--- src/rtl/control_unit.sv ---
// k_and_s_pkg: instruction decode type shared by the K&S 16-bit processor blocks.
// control_unit: multi-cycle Moore sequencer driving data_path control strobes.
//   clk, rst_n            clock (rising edge) / async active-low reset
//   decoded_instruction   current IR decode
//   zero_op, neg_op,
//   unsigned_overflow,
//   signed_overflow       registered ALU flags, sampled in BR_COND
//   branch, pc_enable     PC load select / PC update strobe
//   ir_enable             IR load strobe
//   addr_sel              0: RAM address = PC, 1: operand address
//   c_sel                 write-back source, 0: ALU, 1: data_in
//   operation             ALU op: 00 ADD, 01 SUB, 10 AND, 11 OR
//   write_reg_enable      register-file write strobe
//   flags_reg_enable      flag-register capture strobe
//   ram_write_enable      RAM write strobe
//   halt                  processor halted
//   instr_count           saturating retired-instruction counter
package k_and_s_pkg;

    typedef enum logic [3:0] {
        I_NOP    = 4'd0,
        I_LOAD   = 4'd1,
        I_STORE  = 4'd2,
        I_MOVE   = 4'd3,
        I_ADD    = 4'd4,
        I_SUB    = 4'd5,
        I_AND    = 4'd6,
        I_OR     = 4'd7,
        I_BRANCH = 4'd8,
        I_BZERO  = 4'd9,
        I_BNEG   = 4'd10,
        I_BOV    = 4'd11,
        I_BNNEG  = 4'd12,
        I_BNZERO = 4'd13,
        I_HALT   = 4'd14
    } decoded_instruction_type;

endpackage

module control_unit
    import k_and_s_pkg::*;
#(
    parameter int unsigned CNT_W      = 16,
    parameter bit          BOV_SIGNED = 1'b1
) (
    input  logic                    clk,
    input  logic                    rst_n,
    input  decoded_instruction_type decoded_instruction,
    input  logic                    zero_op,
    input  logic                    neg_op,
    input  logic                    unsigned_overflow,
    input  logic                    signed_overflow,
    output logic                    branch,
    output logic                    pc_enable,
    output logic                    ir_enable,
    output logic                    addr_sel,
    output logic                    c_sel,
    output logic [1:0]              operation,
    output logic                    write_reg_enable,
    output logic                    flags_reg_enable,
    output logic                    ram_write_enable,
    output logic                    halt,
    output logic [CNT_W-1:0]        instr_count
);

    typedef enum logic [3:0] {
        S_INIT      = 4'd0,
        S_FETCH     = 4'd1,
        S_DECODE    = 4'd2,
        S_LOAD_1    = 4'd3,
        S_LOAD_2    = 4'd4,
        S_STORE_1   = 4'd5,
        S_STORE_2   = 4'd6,
        S_MOVE      = 4'd7,
        S_ALU       = 4'd8,
        S_BR_UNCOND = 4'd9,
        S_BR_COND   = 4'd10,
        S_HALT      = 4'd11
    } state_t;

    state_t                  state, state_nxt;
    decoded_instruction_type op_q;
    logic                    bov_flag;
    logic                    cond_c;

    // State register, opcode latch and retired-instruction counter
    always_ff @(posedge clk or negedge rst_n) begin
        if (!rst_n) begin
            state       <= S_INIT;
            op_q        <= I_NOP;
            instr_count <= '0;
        end else begin
            state <= state_nxt;
            if (state == S_DECODE) begin
                op_q <= decoded_instruction;
                if (instr_count != {CNT_W{1'b1}}) begin
                    instr_count <= instr_count + CNT_W'(1);
                end
            end
        end
    end

    assign bov_flag = BOV_SIGNED ? signed_overflow : unsigned_overflow;

    // Branch condition for the opcode latched in DECODE
    always_comb begin
        cond_c = 1'b0;
        case (op_q)
            I_BZERO:  cond_c = zero_op;
            I_BNEG:   cond_c = neg_op;
            I_BOV:    cond_c = bov_flag;
            I_BNNEG:  cond_c = !neg_op;
            I_BNZERO: cond_c = !zero_op;
            default:  cond_c = 1'b0;
        endcase
    end

    // Next-state and Moore output decode
    always_comb begin
        state_nxt        = S_INIT;
        branch           = 1'b0;
        pc_enable        = 1'b0;
        ir_enable        = 1'b0;
        addr_sel         = 1'b0;
        c_sel            = 1'b0;
        operation        = 2'b00;
        write_reg_enable = 1'b0;
        flags_reg_enable = 1'b0;
        ram_write_enable = 1'b0;
        halt             = 1'b0;
        case (state)
            S_INIT: begin
                state_nxt = S_FETCH;
            end
            S_FETCH: begin
                ir_enable = 1'b1;
                state_nxt = S_DECODE;
            end
            S_DECODE: begin
                pc_enable = 1'b1;
                case (decoded_instruction)
                    I_LOAD:   state_nxt = S_LOAD_1;
                    I_STORE:  state_nxt = S_STORE_1;
                    I_MOVE:   state_nxt = S_MOVE;
                    I_ADD, I_SUB, I_AND, I_OR:
                              state_nxt = S_ALU;
                    I_BRANCH: state_nxt = S_BR_UNCOND;
                    I_BZERO, I_BNEG, I_BOV, I_BNNEG, I_BNZERO:
                              state_nxt = S_BR_COND;
                    I_HALT:   state_nxt = S_HALT;
                    default:  state_nxt = S_FETCH;
                endcase
            end
            S_LOAD_1: begin
                addr_sel  = 1'b1;
                c_sel     = 1'b1;
                state_nxt = S_LOAD_2;
            end
            S_LOAD_2: begin
                addr_sel         = 1'b1;
                c_sel            = 1'b1;
                write_reg_enable = 1'b1;
                state_nxt        = S_FETCH;
            end
            S_STORE_1: begin
                addr_sel  = 1'b1;
                state_nxt = S_STORE_2;
            end
            S_STORE_2: begin
                addr_sel         = 1'b1;
                ram_write_enable = 1'b1;
                state_nxt        = S_FETCH;
            end
            S_MOVE: begin
                // OR of the source with itself copies it through the ALU
                operation        = 2'b11;
                write_reg_enable = 1'b1;
                state_nxt        = S_FETCH;
            end
            S_ALU: begin
                case (op_q)
                    I_SUB:   operation = 2'b01;
                    I_AND:   operation = 2'b10;
                    I_OR:    operation = 2'b11;
                    default: operation = 2'b00;
                endcase
                write_reg_enable = 1'b1;
                flags_reg_enable = 1'b1;
                state_nxt        = S_FETCH;
            end
            S_BR_UNCOND: begin
                branch    = 1'b1;
                pc_enable = 1'b1;
                state_nxt = S_FETCH;
            end
            S_BR_COND: begin
                branch    = cond_c;
                pc_enable = cond_c;
                state_nxt = S_FETCH;
            end
            S_HALT: begin
                halt      = 1'b1;
                state_nxt = S_HALT;
            end
            default: begin
                state_nxt = S_INIT;
            end
        endcase
    end

endmodule

--- config.mk ---
export PLATFORM = ihp-sg13g2
export DESIGN_NAME = control_unit
export DESIGN_NICKNAME = d
export VERILOG_FILES = /design/src/rtl/control_unit.sv
export SDC_FILE = /design/constraint.sdc
export NUM_CORES = 1
export LEC_CHECK = 0
export BUFFER_PORTS_ARGS = -buffer_cell sg13g2_buf_2
export CAP_MARGIN = 20
export CORE_UTILIZATION = 53
export DETAILED_ROUTE_END_ITERATION = 10
export PLACE_DENSITY = 0.8
export SLEW_MARGIN = 0
export SYNTH_ARGS = -nofsm -noshare
export SYNTH_HDL_FRONTEND = slang
export SYNTH_SLANG_ARGS = --single-unit
export TNS_END_PERCENT = 50
--- constraint.sdc ---
create_clock -name clk -period 1.4 [get_ports clk]
set_input_delay 0.35 -clock clk [delete_from_list [all_inputs] [get_ports clk]]
set_output_delay 0.35 -clock clk [all_outputs]
set_load 0.02 [all_outputs]
==> run_results.csv, run 1 <==
group,metric,value,unit
die,die-area,10980,µm²
detailed_routing,firstDrtPassIters,4,
worst_hold_path,hold_class,"flip-flop to flip-flop",
timing,drv_fanout,0,
job,max_cap_viol_count,0,
die,rows,18,
critical_path,setup.worst_path.class,"flip-flop to output port",
yosys,synthMostInstantiatedCell,"dfrbpq_1",
final_layout,diodes,0,
detailed_routing,dr_wl_metal3,2236,µm
clock_network,cts_hold_buffers,0,
final_layout,multi_input_area,1339,µm²
timing,finalSetupTns,0,ps
final_layout,fillCellCount,233,
yosys,syn_area,2580,µm²
clock_network,clock_latency,190,ps
critical_path,crit_arrival,1020,ps
yosys,synth_ff_type,"dfrbpq_1",
critical_path,cp.required,1050,ps
critical_path,start_kind,"flip-flop",
die,core_area,4703,µm²
critical_path,max_stage_delay,210,ps
placement,io_buffer_count,35,
clock_network,tritoncts,"built",
detailed_routing,drtAntennaViolNets,0,
grt,antenna_found_initial,0,
run_status,status,"finished clean",
clock_network,htreeDepth,2,
die,taps,0,
clock_network,clkTransAtPathRegs,60,ps
detailed_routing,drt_iter0_markers,76,
grt,grt_pass1_vias,1365,
clock_network,cts_made_buffers,5,
grt,grt.overflow.total,0,
yosys,synth_area_leaders,"dfrbpq_1 (46%), o21ai_1 (4.2%), nand4_1 (3.8%)",
critical_path,worst_setup_path_end_kind,"output port",
final_layout,nets,241,
detailed_routing,remaining_drc_errors,0,
timing,period_share,97.60,%
grt,grt_max_degree,9,
pwr,ir_drop,0.008048,V
yosys,netlist_instances,168,
yosys,synth_top_area_cell,"dfrbpq_1",
die,start_util,54.86,%
detailed_routing,viasPerCell,6.122,
final_layout,final-seq-area,1187,µm²
die,die_y,104.8,µm
die,io_pins,37,
detailed_routing,vias,1402,
yosys,ys_seq_elements,24,
die,die_w,104.8,µm
final_layout,drive_gt1_share,27.07,%
pwr,powerDensity,773.0,nW/µm²
timing,finalSetupViolations,0,
critical_path,crit_chain,"buf_2, nor2b_2, nand3_1, a221oi_1, a21o_1, buf_2",
yosys,synth.distinct_cells,28,
grt,grtUsageTotal,6.647,%
grt,grt_first_pass_wirelength,8208,µm
yosys,synth_common_cells,"dfrbpq_1 (24), nand2_1 (13), o21ai_1 (12)",
yosys,synth_fp_nets,178,
yosys,yosysWarnings,1,
critical_path,critPathMostFrequentCell,"buf_2",
detailed_routing,metal2Wirelength,2777,µm
timing,relSlewSlack,87.89,%
timing,worst_pin_slew,303.5,ps
clock_network,cts.sinks,24,
placement,dp_hpwl,3971,µm
yosys,syn_avg_cell_area,15.36,µm²
detailed_routing,postRouteWirelength,5172,µm
yosys,seq_area_frac_synth,45.57,%
critical_path,path_max_fanout,4,
timing,clock.fmax,731.9,MHz
placement,routabilityCongestion,0.5092,
timing,drv_slew,0,
critical_path,crit_path_top_delay_cell,"dfrbpq_2",
yosys,netlist.area_leader.share,45.57,%
clock_network,root_buffer,"buf_2",
final_layout,area_growth,24.12,%
timing,rsz0062_at_grt,"yes",
pwr,power.leakage,111.8,nW
timing,post-route-min-period,1366,ps
timing,finClkSkew,4.768,ps
detailed_routing,wl_per_cell,22.59,µm
timing,hold_violations,0,
detailed_routing,wl_metal4,158,µm
timing,timing.hold.ws,304.6,ps
clock_network,clk_path_buf_depth,2,
-- where the power goes --
group	switching, W	internal, W
clock	0.000126	0.0000714
combinational	0.000524	0.000461
sequential	0.000127	0.00117
total	0.000778	0.00170
-- logic make-up (layout without fill, tap and decap cells) --
kind of cell,after synthesis,count (layout),synth area share (%)
flip-flops,24,24,45.57
multiplexers,5,5,3.516
XOR/XNOR,5,5,2.813
AND/OR/NAND/NOR,85,85,31.16
AO/OA/AOI/OAI,31,31,12.65
buffers and inverters,18,79,4.290
-- what timing repair did --
action,in CTS,in global routing
resized for setup,11,10
setup buffers,2,10
pin swaps,0,2
endpoints found under the setup margin,5,6
-- per-stage QoR --
stage	instances	power [W]	cell area, µm²	setup slack, ps	util (%)
final	229	0.002476	3202	33.67	68.09
after global routing	229	0.002613	3202	-55.82	68.09
after detailed placement	212	0.002106	2963	49.82	63.00
after CTS	219	0.002362	3070	1.183	65.28
after global placement	212	0.002068	2963	84.89	63.00
after floorplan	168	0.001816	2580	51.21	-
-- worst max-delay path: cells and delay by family, from the launching register on --
kind / cells / cell delay [ps]
flops: 1 / 210
buf+inv: 2 / 210
simple gates: 2 / 180
compound gates: 2 / 210
-- path summary, 6_finish.rpt --
kind | startpoint | end | cells past startpoint | slack, ps
worst max-delay path | state[0] | pc_enable | 6 | 30
worst min-delay path | instr_count[10] | instr_count[10] | 1 | 300
worst max register to register | state[0] | instr_count[10] | 6 | 160
worst min register to register | instr_count[10] | instr_count[10] | 1 | 300
max in group asynchronous | rst_n | instr_count[13] | 2 | 710
min in group asynchronous | rst_n | instr_count[4] | 1 | 390
-- cells in the final DEF (no fill, tap or decap), types with 3 or more instances in the layout --
cell type  count
a22oi_1        5
dfrbpq_1      18
buf_2         40
and2_1        10
nor2_1        11
nand2b_1       6
nor2b_1        3
a21oi_1        4
a21o_1         7
inv_1         10
o21ai_1       12
dfrbpq_2       6
nand3_1       10
mux2_1         5
nand4_1        9
buf_8          3
xnor2_1        5
nor2b_2        3
buf_1         25
nand2_1       12
-- cell type report --
type / instances / share of cell area (%)
flip-flops and latches: 24 / 37.05
repair buffers: 63 / 17.79
inverters: 11 / 1.926
multi-input cells: 126 / 41.81
clock buffers: 5 / 1.416
-- per-layer routing --
metal / GRT usage [%] / up-vias / part of all wire [%]
Metal5: 0 / - / 0
Metal4: 0 / 0 / 3.1
Metal3: 10.15 / 38 / 43
Metal2: 17.36 / 632 / 54
Metal1: - / 732 / -
-- sequential cells by signal (all words and copies together), names as in the netlist --
signal	count
instr_count	16
op_q	4
state	4
Power figures use the tool's default switching activity.
==> run 2, diff against run 1 <==
--- a/config.mk
+++ b/config.mk
@@ -7,10 +7,9 @@
 export LEC_CHECK = 0
 export BUFFER_PORTS_ARGS = -buffer_cell sg13g2_buf_2
 export CAP_MARGIN = 20
-export CORE_UTILIZATION = 53
+export CORE_UTILIZATION = 50
 export DETAILED_ROUTE_END_ITERATION = 10
-export PLACE_DENSITY = 0.8
-export SLEW_MARGIN = 0
+export PLACE_DENSITY = 0.76
 export SYNTH_ARGS = -nofsm -noshare
 export SYNTH_HDL_FRONTEND = slang
 export SYNTH_SLANG_ARGS = --single-unit
==> run 2 against run 1 <==
Effect of this change:
- sequential power hardly changed
- final cell count decreased by 4.4%
- sequential share of layout area rose by 1.2 points
- critical path depth fell by 1
- clock power up 33%
- count of clock-buffer cells in the layout did not move
- final area fell by 3.2%
- wire length down 1.5%
- critical path type unchanged
==> run_results.csv, run 2 (synthesis gave the netlist of run 1 again) <==
group,metric,value,unit
die,io_pins,37,
die,die-area,11410,µm²
final_layout,largest-register,"instr_count",
detailed_routing,firstDrtPassIters,4,
placement,routabilityCongestion,0.4885,
die,rows,18,
pwr,powerDensity,780.2,nW/µm²
worst_hold_path,min_to,"instr_count[11]",
timing,period_share,96.39,%
die,die_y,106.8,µm
final_layout,final_util,63.72,%
timing,finClkSkew,3.336,ps
grt,grt_max_degree,9,
grt,antenna_found_initial,0,
critical_path,r2r_cells,6,
critical_path,setup.worst_path.class,"flip-flop to output port",
clock_network,cts_made_buffers,5,
critical_path,r2r-end,"instr_count[10]",
pwr,ir_drop,0.006497,V
timing,hold_violations,0,
detailed_routing,viasPerCell,6.151,
grt,grt.overflow.total,0,
grt,grtUsageTotal,6.482,%
die,start_util,53.02,%
timing,finalSetupViolations,0,
timing,drv_fanout,0,
critical_path,worst_setup_path_end_kind,"output port",
timing,post-route-min-period,1349,ps
die,taps,0,
critical_path,rr_startpoint,"state[1]",
grt,grt_first_pass_wirelength,8258,µm
job,max_cap_viol_count,0,
final_layout,largest_reg_flops,16,
detailed_routing,remaining_drc_errors,0,
detailed_routing,drtAntennaViolNets,0,
final_layout,reg.largest.list,"instr_count: 16 flops, op_q: 4 flops, state: 4 flops",
timing,clock.fmax,741.0,MHz
final_layout,drive_gt1_share,26.94,%
timing,worst_pin_slew,264.3,ps
clock_network,clkTransAtPathRegs,40,ps
final_layout,area_growth,20.18,%
clock_network,tritoncts,"built",
detailed_routing,drt_iter0_markers,60,
detailed_routing,wl_per_cell,23.27,µm
final_layout,final_cell_mix,"buf_2 (37), dfrbpq_1 (18), buf_1 (15), nand2_1 (12), o21ai_1 (12)",
clock_network,cts.sinks,24,
clock_network,clock_latency,190,ps
die,core_area,4866,µm²
worst_hold_path,hold_class,"flip-flop to flip-flop",
clock_network,htreeDepth,2,
critical_path,reg2reg_slack,110,ps
clock_network,root_buffer,"buf_4",
detailed_routing,postRouteWirelength,5097,µm
clock_network,clk_path_buf_depth,2,
die,die_w,106.8,µm
timing,relSlewSlack,89.46,%
timing,finalSetupTns,0,ps
critical_path,start_kind,"flip-flop",
placement,io_buffer_count,35,
final_layout,nets,231,
run_status,status,"finished clean",
pwr,power.leakage,126.6,nW
detailed_routing,vias,1347,
critical_path,crit_arrival,1000,ps
worst_hold_path,min_from,"instr_count[11]",
critical_path,path_max_fanout,6,
grt,grt_pass1_vias,1372,
timing,rsz0062_at_grt,"yes",
final_layout,mostFrequentLayoutCell,"buf_2",
critical_path,cp.required,1050,ps
final_layout,diodes,0,
timing,drv_slew,0,
placement,dp_hpwl,4106,µm
worst_hold_path,hold_depth,1,
==> run 2: per-layer routing <==
metal | up-vias | share of wire (%) | GRT usage (%) | routed length (µm)
Metal5 | - | 0 | 0 | 0
Metal4 | 0 | 3.2 | 0.1713 | 163
Metal3 | 41 | 40 | 9.449 | 2057
Metal2 | 596 | 56 | 17.30 | 2876
Metal1 | 710 | - | - | -
==> run 2: area by class of cell <==
class | instances | area (µm²)
fillers | 258 | 1765
multi-input cells | 126 | 1321
flip-flops and latches | 24 | 1187
repair buffers | 53 | 459.0
clock buffers | 5 | 72.58
inverters | 11 | 61.69
==> run 2: how the worst max path moves through the flow <==
stage	from	endpoint	cells past startpoint
6_report	op_q[1]	branch	5
5_1_grt	state[1]	c_sel	6
4_1_cts	op_q[1]	branch	5
3_5_place_dp	neg_op	pc_enable	6
3_3_place_gp	neg_op	branch	6
2_1_floorplan	state[2]	operation[0]	5
==> run 2: critical path: stages, from the launching register on <==
cell and delay [ps]:
dfrbpq_2 220, a21oi_1 80, or3_1 170, a221oi_1 150, a21o_1 100, buf_2 100
==> run 2: power breakdown <==
group          switching, W  internal, W
Combinational      0.000469     0.000385
Clock              0.000132     0.000131
Sequential         0.000130      0.00117
==> run 2: metrics by stage <==
stage          cells  setup slack (ps)  hold slack, ps  area [µm²]  power, W
6_report         219             50.52           315.5        3101  0.002419
5_1_grt          219            -21.76           330.7        3101  0.002565
4_1_cts          212             6.648           318.6        3016  0.002368
3_5_place_dp     207             57.69           303.0        2927  0.002089
3_3_place_gp     207             84.30           283.6        2927  0.002053
2_1_floorplan    168             51.21           313.2        2580  0.001816
==> run 2: what timing repair did <==
action / CTS / global route
pin swaps: 0 / 2
hold buffers: 0 / 0
gates resized for setup: 5 / 11
gates cloned: 0 / 0
setup buffers: 0 / 7
endpoints found under the setup margin: 5 / 7
==> run 3, diff against run 2 <==
--- a/config.mk
+++ b/config.mk
@@ -7,9 +7,11 @@
 export LEC_CHECK = 0
 export BUFFER_PORTS_ARGS = -buffer_cell sg13g2_buf_2
 export CAP_MARGIN = 20
-export CORE_UTILIZATION = 50
+export CELL_PAD_IN_SITES_DETAIL_PLACEMENT = 0
+export CELL_PAD_IN_SITES_GLOBAL_PLACEMENT = 1
+export CORE_UTILIZATION = 42
 export DETAILED_ROUTE_END_ITERATION = 10
-export PLACE_DENSITY = 0.76
+export PLACE_DENSITY = 0.81
 export SYNTH_ARGS = -nofsm -noshare
 export SYNTH_HDL_FRONTEND = slang
 export SYNTH_SLANG_ARGS = --single-unit
==> run 3 against run 2 <==
Effect of this change:
- fmax decreased by 0.37%
- critical path depth unchanged
- final area up 1.2%
- largest cell class unchanged
==> run_results.csv, run 3 (synthesis gave the netlist of run 1 again) <==
group,metric,value,unit
pwr,power.leakage,182.1,nW
critical_path,worstSetupStartpoint,"op_q[1]",
final_layout,largest_reg_flops,16,
detailed_routing,vias,1331,
critical_path,path_max_fanout,6,
grt,grt_pass1_vias,1387,
detailed_routing,viasPerCell,6.078,
timing,clock.fmax,738.3,MHz
critical_path,r2r-end,"instr_count[8]",
grt,antenna_found_initial,0,
detailed_routing,metal2Wirelength,2937,µm
placement,dp_hpwl,3963,µm
final_layout,fin_cells,219,
placement,routabilityCongestion,0.4735,
critical_path,setup.worst_path.class,"flip-flop to output port",
detailed_routing,wl_per_cell,23.05,µm
detailed_routing,drtAntennaViolNets,0,
clock_network,cts.sinks,24,
timing,setup_ws,45.57,ps
final_layout,reg.largest.list,"instr_count: 16 flops, op_q: 4 flops, state: 4 flops",
timing,worst_pin_slew,294.5,ps
die,io_pins,37,
clock_network,clkTransAtPathRegs,40,ps
pwr,ir_drop,0.005246,V
final_layout,drive_gt1_share,27.40,%
grt,grt_first_pass_wirelength,8272,µm
final_layout,mostFrequentLayoutCell,"buf_2",
timing,relSlewSlack,88.25,%
critical_path,cp.required,1050,ps
critical_path,r2r_cells,6,
die,die-area,12850,µm²
die,taps,0,
detailed_routing,dr_wl_metal3,2091,µm
critical_path,crit_arrival,1000,ps
timing,finClkSkew,3.211,ps
grt,grtUsageTotal,5.661,%
clock_network,cts_hold_buffers,0,
final_layout,area_growth,21.59,%
detailed_routing,wl_metal4,18,µm
die,start_util,43.89,%
timing,drv_slew,0,
final_layout,nets,231,
detailed_routing,drt_iter0_markers,83,
die,die_y,113.4,µm
detailed_routing,remaining_drc_errors,0,
placement,dp_worst_setup_slack,55.09,ps
final_layout,final-seq-area,1187,µm²
die,rows,20,
final_layout,final_cell_mix,"buf_2 (37), dfrbpq_1 (18), nand2_1 (13), buf_1 (13), o21ai_1 (12)",
clock_network,htreeDepth,2,
final_layout,final_util,53.36,%
worst_hold_path,hold_class,"flip-flop to flip-flop",
placement,dp.cells,210,
pwr,powerDensity,778.9,nW/µm²
final_layout,largest-register,"instr_count",
timing,finalSetupViolations,0,
timing,post-route-min-period,1354,ps
clock_network,clk_path_buf_depth,2,
clock_network,clock_latency,190,ps
detailed_routing,firstDrtPassIters,4,
grt,grt_max_degree,9,
critical_path,start_kind,"flip-flop",
detailed_routing,postRouteWirelength,5047,µm
die,die_w,113.4,µm
critical_path,worst_setup_path_end_kind,"output port",
timing,rsz0062_at_grt,"yes",
detailed_routing,top_layer_used,"Metal4",
final_layout,multi_input_area,1315,µm²
clock_network,tritoncts,"built",
timing,period_share,96.74,%
timing,hold_violations,0,
critical_path,cp-endpoint,"branch",
final_layout,fillCellCount,367,
placement,io_buffer_count,35,
run_status,status,"finished clean",
grt,grt.overflow.total,0,
die,core_area,5879,µm²
critical_path,reg2reg_slack,110,ps
clock_network,cts_made_buffers,5,
final_layout,diodes,0,
job,max_cap_viol_count,0,
critical_path,rr_startpoint,"state[2]",
timing,drv_fanout,0,
clock_network,root_buffer,"buf_4",
run 3: cell count changes in the layout (fill, tap and decap cells not counted), moves of 2 or more:
cell,delta
nor2b_1,-2
buf_8,+3
nor2b_2,+2
buf_1,-2
run 3: cell type report:
type,count,area share (%)
Sequential cell,24,37.83
Multi-Input combinational cell,126,41.93
Inverter,11,1.966
Timing Repair Buffer,53,15.96
Clock buffer,5,2.313
run 3: repair_timing:
item / in CTS / in global routing
gates resized for setup: 7 / 11
setup endpoints to repair: 5 / 6
setup buffers: 0 / 4
pin swaps: 0 / 3
run 3: critical path, cell delays in order (launching register included):
cell and delay (ps):
dfrbpq_2 220, a21oi_1 70, or3_1 160, a221oi_1 170
a21o_1 130, buf_8 80
run 3: metal layers:
metal   vias up  track usage (%)
Metal1      715                -
Metal5        -                0
Metal2      606            15.37
Metal3       10            8.169
Metal4        0                0
run 3: how the worst min path moves through the flow:
| stage | to | start | depth (start not counted) |
|---|---|---|---|
| 2_1_floorplan | op_q[2] | op_q[2] | 2 |
| 3_3_place_gp | instr_count[10] | instr_count[10] | 1 |
| 3_5_place_dp | instr_count[10] | instr_count[10] | 1 |
| 4_1_cts | instr_count[10] | instr_count[10] | 1 |
| 5_1_grt | instr_count[10] | instr_count[10] | 1 |
| 6_report | instr_count[10] | instr_count[10] | 1 |
run 3: report_power, final:
part | switching [W] | internal, W
combinational | 0.000471 | 0.000409
clock | 0.000138 | 0.000132
sequential | 0.000123 | 0.00117
run 3: through the flow:
| stage | hold WS [ps] | TNS, ps | cell area [µm²] | power [W] |
|---|---|---|---|---|
| after global routing | 324.3 | -117.9 | 3137 | 0.002595 |
| after detailed placement | 292.0 | 0 | 2950 | 0.002100 |
| final | 301.4 | 0 | 3137 | 0.002443 |
| after CTS | 306.7 | 0 | 3045 | 0.002393 |
| after global placement | 279.0 | 0 | 2950 | 0.002078 |
| after floorplan | 313.2 | 0 | 2580 | 0.001816 |
